===== src/rtl/i2c_target.sv =====
// I2C target exposing NUM_REGS 8-bit registers. It never drives SCL and never stretches the clock.
// Define I2C_TARGET_GLITCH_FILTER_EN to add a 3-sample stability filter on SCL and SDA.
module i2c_target #(
  parameter logic [6:0]            ADDR      = 7'h20,
  parameter int unsigned           NUM_REGS  = 4,
  parameter logic [NUM_REGS*8-1:0] REG_RESET = '0
) (
  input  logic                        clk_i,
  input  logic                        rst_i,
  input  logic                        scl_i,
  input  logic                        sda_i,
  output logic                        sda_oe_o,
  output logic [NUM_REGS*8-1:0]       regs_o,
  output logic                        wr_stb_o,
  output logic [$clog2(NUM_REGS)-1:0] wr_idx_o,
  output logic                        busy_o
);

  localparam int unsigned     PtrW   = $clog2(NUM_REGS);
  localparam logic [PtrW-1:0] PtrOne = PtrW'(1);

  typedef enum logic [3:0] {
    StIdle, StAddr, StAddrAck, StPtr, StPtrAck,
    StWdata, StWdataAck, StRdata, StRdataAck, StIgnore
  } state_e;

  logic [1:0] scl_sync_q, sda_sync_q;
  logic       scl_s, sda_s;
  logic       scl_prev_q, sda_prev_q;
  logic       scl_rise, scl_fall, start_det, stop_det;

  // Bus idles high, so the synchronizers reset to 1 to avoid a false edge after reset.
  always_ff @(posedge clk_i or posedge rst_i) begin
    if (rst_i) begin
      scl_sync_q <= 2'b11;
      sda_sync_q <= 2'b11;
      scl_prev_q <= 1'b1;
      sda_prev_q <= 1'b1;
    end else begin
      scl_sync_q <= {scl_sync_q[0], scl_i};
      sda_sync_q <= {sda_sync_q[0], sda_i};
      scl_prev_q <= scl_s;
      sda_prev_q <= sda_s;
    end
  end

`ifdef I2C_TARGET_GLITCH_FILTER_EN
  logic [1:0] scl_hist_q, sda_hist_q;
  logic       scl_filt_q, sda_filt_q;

  always_ff @(posedge clk_i or posedge rst_i) begin
    if (rst_i) begin
      scl_hist_q <= 2'b11;
      sda_hist_q <= 2'b11;
      scl_filt_q <= 1'b1;
      sda_filt_q <= 1'b1;
    end else begin
      scl_hist_q <= {scl_hist_q[0], scl_sync_q[1]};
      sda_hist_q <= {sda_hist_q[0], sda_sync_q[1]};
      if (scl_sync_q[1] == scl_hist_q[0] && scl_hist_q[0] == scl_hist_q[1]) begin
        scl_filt_q <= scl_sync_q[1];
      end
      if (sda_sync_q[1] == sda_hist_q[0] && sda_hist_q[0] == sda_hist_q[1]) begin
        sda_filt_q <= sda_sync_q[1];
      end
    end
  end

  assign scl_s = scl_filt_q;
  assign sda_s = sda_filt_q;
`else
  assign scl_s = scl_sync_q[1];
  assign sda_s = sda_sync_q[1];
`endif

  assign scl_rise  = scl_s & ~scl_prev_q;
  assign scl_fall  = ~scl_s & scl_prev_q;
  assign start_det = scl_s & scl_prev_q & sda_prev_q & ~sda_s;
  assign stop_det  = scl_s & scl_prev_q & ~sda_prev_q & sda_s;

  state_e                state_q;
  logic [3:0]            bit_cnt_q;
  logic [7:0]            shift_q;
  logic [7:0]            rx_byte;
  logic [7:0]            cur_byte;
  logic [PtrW-1:0]       ptr_q;
  logic                  rw_q;
  logic                  ack_phase_q;
  logic                  oe_q;
  logic                  busy_q;
  logic                  wr_stb_q;
  logic [PtrW-1:0]       wr_idx_q;
  logic [NUM_REGS*8-1:0] regs_q;

  assign rx_byte  = {shift_q[6:0], sda_s};
  assign cur_byte = regs_q[{ptr_q, 3'b000} +: 8];

  // ack_phase_q: in ACK states, 0 = waiting for the fall after bit 8, 1 = ACK bit on the bus.
  // In StRdataAck, 1 = controller ACKed and the next byte loads on the coming fall.
  always_ff @(posedge clk_i or posedge rst_i) begin
    if (rst_i) begin
      state_q     <= StIdle;
      bit_cnt_q   <= '0;
      shift_q     <= '0;
      ptr_q       <= '0;
      rw_q        <= 1'b0;
      ack_phase_q <= 1'b0;
      oe_q        <= 1'b0;
      busy_q      <= 1'b0;
      wr_stb_q    <= 1'b0;
      wr_idx_q    <= '0;
      regs_q      <= REG_RESET;
    end else begin
      wr_stb_q <= 1'b0;
      if (stop_det) begin
        state_q <= StIdle;
        oe_q    <= 1'b0;
        busy_q  <= 1'b0;
      end else if (start_det) begin
        state_q     <= StAddr;
        bit_cnt_q   <= '0;
        ack_phase_q <= 1'b0;
        oe_q        <= 1'b0;
        busy_q      <= 1'b1;
      end else begin
        case (state_q)
          StIdle: ;
          StAddr, StPtr, StWdata: begin
            if (scl_rise) begin
              shift_q   <= rx_byte;
              bit_cnt_q <= bit_cnt_q + 4'd1;
              if (bit_cnt_q == 4'd7) begin
                ack_phase_q <= 1'b0;
                if (state_q == StAddr) begin
                  if (rx_byte[7:1] == ADDR) begin
                    rw_q    <= rx_byte[0];
                    state_q <= StAddrAck;
                  end else begin
                    state_q <= StIgnore;
                  end
                end else if (state_q == StPtr) begin
                  ptr_q   <= rx_byte[PtrW-1:0];
                  state_q <= StPtrAck;
                end else begin
                  regs_q[{ptr_q, 3'b000} +: 8] <= rx_byte;
                  wr_stb_q <= 1'b1;
                  wr_idx_q <= ptr_q;
                  ptr_q    <= ptr_q + PtrOne;
                  state_q  <= StWdataAck;
                end
              end
            end
          end
          StAddrAck, StPtrAck, StWdataAck: begin
            if (scl_fall) begin
              if (!ack_phase_q) begin
                oe_q        <= 1'b1;
                ack_phase_q <= 1'b1;
              end else begin
                ack_phase_q <= 1'b0;
                bit_cnt_q   <= '0;
                if (state_q == StAddrAck && rw_q) begin
                  oe_q    <= ~cur_byte[7];
                  shift_q <= {cur_byte[6:0], 1'b0};
                  state_q <= StRdata;
                end else begin
                  oe_q    <= 1'b0;
                  state_q <= (state_q == StAddrAck) ? StPtr : StWdata;
                end
              end
            end
          end
          StRdata: begin
            if (scl_rise) begin
              bit_cnt_q <= bit_cnt_q + 4'd1;
            end else if (scl_fall) begin
              if (bit_cnt_q == 4'd8) begin
                oe_q        <= 1'b0;
                ack_phase_q <= 1'b0;
                state_q     <= StRdataAck;
              end else begin
                oe_q    <= ~shift_q[7];
                shift_q <= {shift_q[6:0], 1'b0};
              end
            end
          end
          StRdataAck: begin
            if (scl_rise && !ack_phase_q) begin
              if (!sda_s) begin
                ptr_q       <= ptr_q + PtrOne;
                ack_phase_q <= 1'b1;
              end else begin
                state_q <= StIgnore;
              end
            end else if (scl_fall && ack_phase_q) begin
              ack_phase_q <= 1'b0;
              bit_cnt_q   <= '0;
              oe_q        <= ~cur_byte[7];
              shift_q     <= {cur_byte[6:0], 1'b0};
              state_q     <= StRdata;
            end
          end
          StIgnore: oe_q <= 1'b0;
          default: begin
            state_q <= StIdle;
            oe_q    <= 1'b0;
          end
        endcase
      end
    end
  end

  assign sda_oe_o = oe_q;
  assign regs_o   = regs_q;
  assign wr_stb_o = wr_stb_q;
  assign wr_idx_o = wr_idx_q;
  assign busy_o   = busy_q;

endmodule

===== config.mk =====
export PLATFORM = ihp-sg13g2
export DESIGN_NAME = i2c_target
export DESIGN_NICKNAME = d
export VERILOG_FILES = /design/src/rtl/i2c_target.sv
export SDC_FILE = /design/constraint.sdc
export NUM_CORES = 1
export LEC_CHECK = 0
export ABC_AREA = 1
export BUFFER_PORTS_ARGS = -buffer_cell sg13g2_buf_2
export CAP_MARGIN = 20
export CORE_MARGIN = 20
export CORE_UTILIZATION = 50
export DETAILED_ROUTE_END_ITERATION = 8
export GPL_TIMING_DRIVEN = 0
export PLACE_DENSITY = 0.72
export SETUP_SLACK_MARGIN = 0.4
export SLEW_MARGIN = 20
export SYNTH_ARGS = -nofsm -noshare
export SYNTH_HDL_FRONTEND = slang
export SYNTH_SLANG_ARGS = --single-unit

===== constraint.sdc =====
create_clock -name clk_i -period 2.9 [get_ports clk_i]
set_clock_uncertainty 0.05 [all_clocks]
set_input_delay 0.58 -clock clk_i [delete_from_list [all_inputs] [get_ports clk_i]]
set_output_delay 0.58 -clock clk_i [all_outputs]
set_load 0.01 [all_outputs]

Word level (Yosys, flattened, before mapping)
Cells that the tools add are included.
{"block": "word_totals", "register_bits": 63, "word_cells": 186, "inputBits": 4, "out_inout_bits": 37}
{"block": "op_classes", "n_reduce_logical": 23, "add_sub_neg": 3, "n_shift": 3, "bitwise": 17, "n_eq_ne": 50, "muxes": 75}
{"op": "4-bit two-way mux", "n": 20}
{"op": "8-bit two-way mux", "n": 9}
{"op": "4-bit != test (second input constant)", "n": 11}
{"op": "32-bit bitwise mux", "n": 1}
{"op": "8-bit one-hot mux with 4 select lines", "n": 1}
{"op": "8-bit by 7-bit variable shift with 32-bit output (first input constant)", "n": 1}
{"op": "32-bit by 6-bit variable part select with 8-bit output", "n": 1}
{"op": "8-bit by 7-bit variable part select with 32-bit output", "n": 1}
{"op": "1-bit two-way mux", "n": 30}
{"op": "3-bit != test (second input constant)", "n": 9}
{"op": "2-bit != test (second input constant)", "n": 13}
{"op": "7-bit AND reduction", "n": 3}
{"op": "4-bit by 3-bit equality test with 1-bit output (second input constant)", "n": 5}
{"op": "4-bit one-hot mux with 5 select lines", "n": 1}
{"op": "10-bit AND reduction", "n": 2}
{"op": "2-bit two-way mux", "n": 7}
{"op": "4-bit equality test (second input constant)", "n": 3}
{"op": "4-bit one-hot mux with 3 select lines", "n": 1}
{"op": "12-bit AND reduction", "n": 1}
{"op": "5-bit != test (second input constant)", "n": 2}
{"op": "1-bit NOT", "n": 10}
{"op": "3-bit by 1-bit != test with 1-bit output (second input constant)", "n": 3}
{"op": "4-bit by 2-bit equality test with 1-bit output (second input constant)", "n": 2}
{"op": "1-bit one-hot mux with 4 select lines", "n": 2}
{"op": "19 further kinds", "n": 32}

Depth between registers and ports, before layout
Gate-level depths: netlist (run 1).
{"block": "logic_depth", "ltp_word": 8, "depth_mapped": 11, "ltp_nobuf": 11}

Least setup slack after synthesis (run 1)
OpenSTA, ideal clock, no wires.
{"block": "synth_timing", "path_type": "reg-to-reg", "startpoint": "register bit_cnt_q[0]", "endpoint": "register regs_q[25], in the netlist regs_o[25]", "path_buffers": 2, "t_arrival_ns": 1.045, "setup_time_ns": 0.124, "stages_incl_launch_ff": 10, "required_ns": 2.726, "slack_ns": 1.681, "synth_period_minus_slack_ns": 1.219, "path_cell_list": "dfrbpq_1 nand2_2 inv_2 nand3_1 nor3_2 nand3_1 buf_4 buf_16 nand2_1 o21ai_1"}
{"block": "synth_between", "elab_chain_len": 2}
{"element": "start: declaration", "line_no": "82", "text": "logic [3:0] bit_cnt_q;"}
{"element": "start signal: assignment", "line_no": "131", "text": "bit_cnt_q <= bit_cnt_q + 4'd1;"}
{"element": "start signal: assignment", "line_no": "175", "text": "bit_cnt_q <= bit_cnt_q + 4'd1;"}
{"element": "4-bit by 3-bit equality test with 1-bit output", "line_no": "132", "text": "if (bit_cnt_q == 4'd7) begin"}
{"element": "7-bit AND reduction (no line)"}
{"element": "end signal: indexed assignment", "line_no": "145", "text": "regs_q[{ptr_q, 3'b000} +: 8] <= rx_byte;"}
{"element": "end: declaration", "line_no": "93", "text": "logic [NUM_REGS*8-1:0] regs_q;"}
No other way between the ends.
A chain may end at the register's enable or synchronous reset.

Worst setup path after layout (run 1)
{"block": "layout_timing", "startpoint": "register bit_cnt_q[0]", "endpoint": "register regs_q[3], in the netlist regs_o[3]"}
The elaborated chain is that of the path after synthesis.

==> flow_summary.json, run 1 <==
{
  "status": "finished, violations left",
  "violations": "max-fanout violations",
  "vias": 3042,
  "numCtsBuffers": 17,
  "synth_area_leaders": "dfrbpq_1 (52%), nand2_1 (14%), o21ai_1 (7.7%)",
  "dp_hpwl_um": 9510,
  "endpoint_kind": "register",
  "dp.cells": 474,
  "netlist_area_um2": 5990,
  "share_comb_of_total_power_pct": 26.8,
  "cp-start-kind": "register",
  "finalSetupTns_ns": 0,
  "die_x_um": 149,
  "track_usage_pct": 7.97,
  "clkPwrFrac_pct": 23.0,
  "p_per_area_nw_per_um2": 407,
  "routabilityCongestion": 0.496,
  "h-tree-depth": 4,
  "grt_pass1_vias": 3088,
  "avgSynthCellArea_um2": 14.6,
  "yosys.area.top_type_share_pct": 51.6,
  "crit_required_ns": 3.04,
  "ys_types": 25,
  "clk_path_buf_depth": 2,
  "grt_pass1_wl_um": 19500,
  "seqPwrFrac_pct": 50.2,
  "insertion_delay_ns": 0.33,
  "layout_min_cycle_time_ns": 1.76,
  "ant_nets": 0,
  "ios": 41,
  "taps": 0,
  "fin_nets": 497,
  "die_h_um": 149,
  "swShare_pct": 29.2,
  "rows": 28,
  "p_sw_uw": 823,
  "antenna_found_initial": 0,
  "cts_tree": "done",
  "syn_to_final_growth_pct": 15.5,
  "firstDrtPassIters": 4,
  "post-place-ws_ns": 1.13,
  "overflow": 0,
  "drive_gt1_share_pct": 16.1,
  "yosysWarnings": 1,
  "rsz0062_at_grt": "no",
  "syn_nets": 415,
  "core-area_um2": 11500,
  "wl_per_cell_um": 25.1,
  "ys_ff_latch": 63,
  "fin_area_um2": 6910,
  "clk_pin_slew_ns": 0.03,
  "slew_headroom_pct": 83.0,
  "diodes": 0,
  "hp-class": "register to register",
  "via_per_inst": 6.18,
  "p_leak_uw": 0.323,
  "synthCells": 411,
  "slew_violations": 0,
  "grt_start_max_net_pins": 17,
  "synthFlopType": "dfrbpq_1",
  "period_share_pct": 60.6,
  "cts-resized-gates": 0,
  "power.total_uw": 2820,
  "drt_iter0_markers": 256,
  "max-vdd-ir-drop_uv": 6460,
  "root_buffer": "buf_4",
  "critPathArrivalTime_ns": 1.89,
  "seq_area_frac_synth_pct": 51.6,
  "instances_no_fill": 492,
  "yosys.area.top_type": "dfrbpq_1",
  "cts_hold_buf": 0,
  "drc": 0,
  "initial_core_util_pct": 51.9,
  "setup_slack_ns": 1.14,
  "cts_setup_buffers": 0,
  "p_int_uw": 1990,
  "place_area_um2": 6520,
  "fmax_mhz": 569,
  "numClockSinks": 63,
  "tightest_slew_ns": 0.425,
  "fanout_violations": 1,
  "portBuffers": 40,
  "setup_violations": 0,
  "drt_wl_total_um": 12300,
  "crit_type": "register to register",
  "drv_cap": 0,
  "worstPathMaxFanout": 8,
  "n_fill_cell": 635,
  "finalHoldViolCount": 0,
  "dieArea_um2": 22300
}
## worst paths after layout
kind	start	to	slack (ns)	cells after the start
max in group asynchronous	rst_i	regs_o[21]	1.67	5
worst max-delay path	bit_cnt_q[0]	regs_o[3]	1.14	8
worst min-delay path	sda_sync_q[0]	sda_sync_q[1]	0.14	0
worst min register to register	sda_sync_q[0]	sda_sync_q[1]	0.14	0
worst max register to register	bit_cnt_q[0]	regs_o[3]	1.14	8
min in group asynchronous	rst_i	shift_q[4]	0.57	3
## critical path, stage by stage (launching register included)
cell      delay, ns
dfrbpq_1       0.21
nand2_2        0.09
inv_2          0.04
nand3_1        0.22
nor3_2         0.32
nand2_2        0.24
buf_4          0.14
buf_1          0.16
o21ai_1        0.14
## cell usage after synthesis, drive strengths merged, types with 3 or more instances
| library cell | count |
|---|---|
| buf | 11 |
| inv | 39 |
| nand2 | 122 |
| nor3 | 15 |
| a22oi | 12 |
| dfrbpq | 63 |
| nand3 | 30 |
| o21ai | 51 |
| nand2b | 4 |
| nor2b | 3 |
| a21oi | 10 |
| nor2 | 43 |
## layer usage
metal	track usage, %	up-vias	wire length, um
Metal1	-	1552	-
Metal2	19.8	1394	6160
Metal3	12.8	94	5530
Metal4	0.147	2	620
Metal5	0	-	24
## registers in the layout (all words and copies together), names as in the netlist, 2 cells and up
signal and count:
bit_cnt_q 4, ptr_q 2, regs_o 32, scl_sync_q 2, sda_sync_q 2, shift_q 8
state_q 4, wr_idx_o 2
## power groups by stage
| stage | registers (uW) | logic [uW] | clock network (uW) |
|---|---|---|---|
| floorplan | 1410 | 548 | 0 |
| global placement | 1420 | 711 | 0 |
| detailed placement | 1420 | 744 | 0 |
| CTS | 1410 | 749 | 659 |
| global route | 1420 | 848 | 699 |
| finish | 1410 | 754 | 649 |
## placed cells by master, fill, tap and decap left out
cell,Yosys,final
a21oi_1,10,10
a22oi_1,12,12
and2_1,2,2
buf_1,3,26
buf_16,1,1
buf_2,1,41
buf_4,4,5
buf_8,2,18
dfrbpq_1,63,63
inv_1,36,37
inv_2,3,3
mux2_2,2,2
nand2_1,118,118
nand2_2,4,4
nand2b_1,4,4
nand3_1,30,30
nand3b_1,1,1
nand4_1,2,2
nor2_1,40,40
nor2_2,3,3
nor2b_1,3,3
nor3_1,13,13
nor3_2,2,2
o21ai_1,51,51
xnor2_1,1,1
## metrics by stage
step                      hold WS [ns]  util, %
after global routing             0.144     59.9
final                            0.143     59.9
after detailed placement         0.134     56.5
after global placement           0.134     55.1
after floorplan                  0.134        -
after CTS                        0.143     59.9
## final cells by class
type | instances | area [um2] | share of cell area (%)
sequential | 63 | 3090 | 44.6
multi-input combinational | 298 | 2500 | 36.2
timing repair buffer | 63 | 530 | 7.66
clock buffer | 17 | 392 | 5.67
inverter | 39 | 218 | 3.15
buffer | 11 | 181 | 2.62
clock inverter | 1 | 5.44 | 0.0787
## logic make-up (layout without fill, tap and decap cells)
kind of cell	after synthesis	count (layout)	share of synthesized area, %
compound gates	73	73	11.4
xor+xnor	1	1	0.243
buf+inv	50	131	6.67
flops	63	63	51.6
mux	2	2	0.667
simple gates	222	222	29.4
Note: power is estimated with default switching activity, not from simulation.
==> run 2, diff against run 1 <==
- ABC_AREA: 1 -> 0
- clock period: 2.9 -> 1.8 ns (I/O delays scaled with it)
==> run 2 against run 1 <==
  * The flow still finishes with violations (max-fanout violations)
  * Sequential share of layout area decreased by 5.1 points
  * Combinational power is 47% higher
  * Core utilization rose by 7.4 points
  * Via count fell by 3.7%
  * Power is 60% higher
  * Critical path type unchanged
  * Largest cell class unchanged
==> flow_summary.json, run 2 <==
{
  "critPathSlowestCell": "dfrbpq_2",
  "metal3_length_um": 5600,
  "grt_pass1_wl_um": 19700,
  "synth.most_common_cell": "dfrbpq_1",
  "r2r_slack_ns": 0.29,
  "violations": "max-fanout violations",
  "root_buffer": "buf_4",
  "syn_nets": 314,
  "multi_input_area_um2": 2800,
  "numClockSinks": 63,
  "overflow": 0,
  "cts_hold_buf": 0,
  "finalSetupTns_ns": 0,
  "path_common_cell": "buf_8",
  "ys_ff_latch": 63,
  "finalHoldViolCount": 0,
  "rows": 28,
  "fanout_violations": 1,
  "grt_start_max_net_pins": 17,
  "crit_required_ns": 1.97,
  "drc": 0,
  "hold_path_end": "scl_sync_q[0]",
  "track_usage_pct": 7.84,
  "holdPathStages": 2,
  "netlist_area_um2": 6070,
  "setup_violations": 0,
  "clk_pin_slew_ns": 0.03,
  "yosys.area.top_type_share_pct": 50.9,
  "power.total_uw": 4510,
  "yosys.area.top_type": "dfrbpq_1",
  "seq_area_frac_synth_pct": 50.9,
  "drt_wl_total_um": 12900,
  "insertion_delay_ns": 0.33,
  "r2r_end": "ptr_q[0]",
  "h-tree-depth": 4,
  "worstRegToRegCells": 11,
  "fin_nets": 440,
  "crit_type": "register to register",
  "seqCellArea_um2": 3100,
  "antenna_found_initial": 0,
  "ant_nets": 0,
  "final_common_cell": "buf_2",
  "ios": 41,
  "initial_core_util_pct": 52.1,
  "wl_metal2_um": 6620,
  "cp_cell_sequence": "buf_8 > buf_8 > or2_1 > buf_8 > nor3_2 > buf_1 > nand3_1 > a221oi_1 > buf_2 > mux2_1 > nand2_1",
  "cpLargestDelayFamily": "buffers and inverters",
  "post-place-ws_ns": -0.126,
  "synthCells": 310,
  "final_cell_mix": "buf_2 (60), buf_1 (56), dfrbpq_1 (56), mux2_1 (50), buf_8 (28)",
  "core-area_um2": 11600,
  "slew_violations": 0,
  "critPathArrivalTime_ns": 1.67,
  "largest_reg_flops": 32,
  "synthFlopType": "dfrbpq_1",
  "rsz0062_at_grt": "yes",
  "yosysWarnings": 1,
  "drt_iter0_markers": 272,
  "avgSynthCellArea_um2": 19.6,
  "p_per_area_nw_per_um2": 576,
  "hold_start": "scl_i",
  "p_leak_uw": 0.297,
  "worst-path-buf-inv": 5,
  "drive_gt1_share_pct": 27.9,
  "synth_area_leaders": "dfrbpq_1 (51%), mux2_1 (15%), mux4_1 (5.0%)",
  "dr_wl_metal4_um": 663,
  "vias": 2928,
  "tightest_slew_ns": 0.253,
  "syn_to_final_growth_pct": 29.1,
  "worstPathMaxFanout": 4,
  "numCtsBuffers": 17,
  "max-vdd-ir-drop_uv": 8020,
  "ys_types": 32,
  "die_x_um": 150,
  "drv_cap": 0,
  "die_h_um": 150,
  "setup_slack_ns": 0.291,
  "layout_min_cycle_time_ns": 1.51,
  "taps": 0,
  "hp-class": "input pin to register",
  "cp-start-kind": "register",
  "diodes": 0,
  "routabilityCongestion": 0.520,
  "fmax_mhz": 663,
  "slew_headroom_pct": 89.9,
  "dp_hpwl_um": 8880,
  "cpPeakStageDelay_ns": 0.18,
  "portBuffers": 40,
  "cts_tree": "done",
  "endpoint_kind": "register",
  "wl_per_cell_um": 28.7,
  "synth_commonest_cells": "dfrbpq_1 (63), mux2_1 (50), nand2_1 (25)",
  "r2r_start": "state_q[1]",
  "firstDrtPassIters": 4,
  "clk_path_buf_depth": 2,
  "via_per_inst": 6.54,
  "period_share_pct": 83.8,
  "grt_pass1_vias": 2950,
  "n_fill_cell": 543,
  "dieArea_um2": 22500,
  "status": "finished, violations left"
}
-- run 2: cell count changes after synthesis, moves of 5 or more --
| cell | previous run | this run |
|---|---|---|
| a22oi_1 | 12 | 3 |
| nor2_1 | 40 | 18 |
| buf_1 | 3 | 9 |
| mux4_1 | 0 | 8 |
| mux2_1 | 0 | 50 |
| nand2_1 | 118 | 25 |
| nand3_1 | 30 | 17 |
| a21o_1 | 0 | 9 |
| a221oi_1 | 0 | 8 |
| o21ai_1 | 51 | 16 |
| inv_1 | 36 | 15 |
| nor3_1 | 13 | 8 |
| nor4_1 | 0 | 10 |
-- run 2: repair_timing --
item,in CTS,in global routing
endpoints found under the setup margin,54,51
pin swaps,8,15
resized for setup,42,33
setup buffers,25,17
-- run 2: worst max path at each step --
stage	start	endpoint	slack [ns]	cells past startpoint
after floorplan	scl_prev_q	regs_o[1]	0.38	5
after global placement	scl_prev_q	regs_o[2]	-0.01	5
after detailed placement	scl_sync_q[1]	regs_o[3]	-0.13	7
after CTS	state_q[1]	shift_q[4]	0.34	10
after global routing	state_q[1]	ptr_q[0]	0.22	11
final	state_q[1]	ptr_q[0]	0.29	11
-- run 2: area by class of cell --
class / instances / share of cell area (%)
clock buffer: 30 / 6.21
inverter: 16 / 1.18
sequential: 63 / 39.6
buffer: 16 / 2.46
multi-input combinational: 215 / 35.8
clock inverter: 1 / 0.0695
timing repair buffer: 107 / 14.8
-- run 2: metal layers --
| metal | share of wire, % | vias up | global-route usage, % |
|---|---|---|---|
| Metal1 | - | 1455 | - |
| Metal3 | 43 | 121 | 12.2 |
| Metal5 | 0 | - | 0 |
| Metal2 | 51 | 1352 | 20.1 |
| Metal4 | 5.1 | 0 | 0 |
-- run 2: report_power, final --
group / total [uW] / internal (uW) / switching, uW
Clock: 1180 / 751 / 429
Sequential: 2220 / 2110 / 117
Combinational: 1110 / 586 / 523
Total: 4510 / 3440 / 1070
-- run 2: worst register-to-register path: cells and delay by family (launching register included) --
family                 cells  stage delay (ns)
AO/OA/AOI/OAI              1             0.15
buffers and inverters      5             0.47
flip-flops                 1             0.18
multiplexers               1             0.16
AND/OR/NAND/NOR            4             0.37
-- run 2: per-stage QoR --
| stage | hold slack (ns) | instances | utilization [%] | instance area, um2 |
|---|---|---|---|---|
| floorplan | 0.134 | 310 | - | 6070 |
| global placement | 0.135 | 350 | 55.3 | 6430 |
| detailed placement | 0.136 | 375 | 56.9 | 6620 |
| CTS | 0.0729 | 431 | 64.8 | 7540 |
| global route | 0.0668 | 448 | 67.3 | 7830 |
| finish | 0.0841 | 448 | 67.3 | 7830 |
-- run 2: cells by family after synthesis --
group / after synthesis / share of synthesized area (%)
compound gates: 50 / 8.82
xor+xnor: 1 / 0.239
buf+inv: 32 / 4.19
flops: 63 / 50.9
mux: 58 / 20.0
simple gates: 106 / 15.9
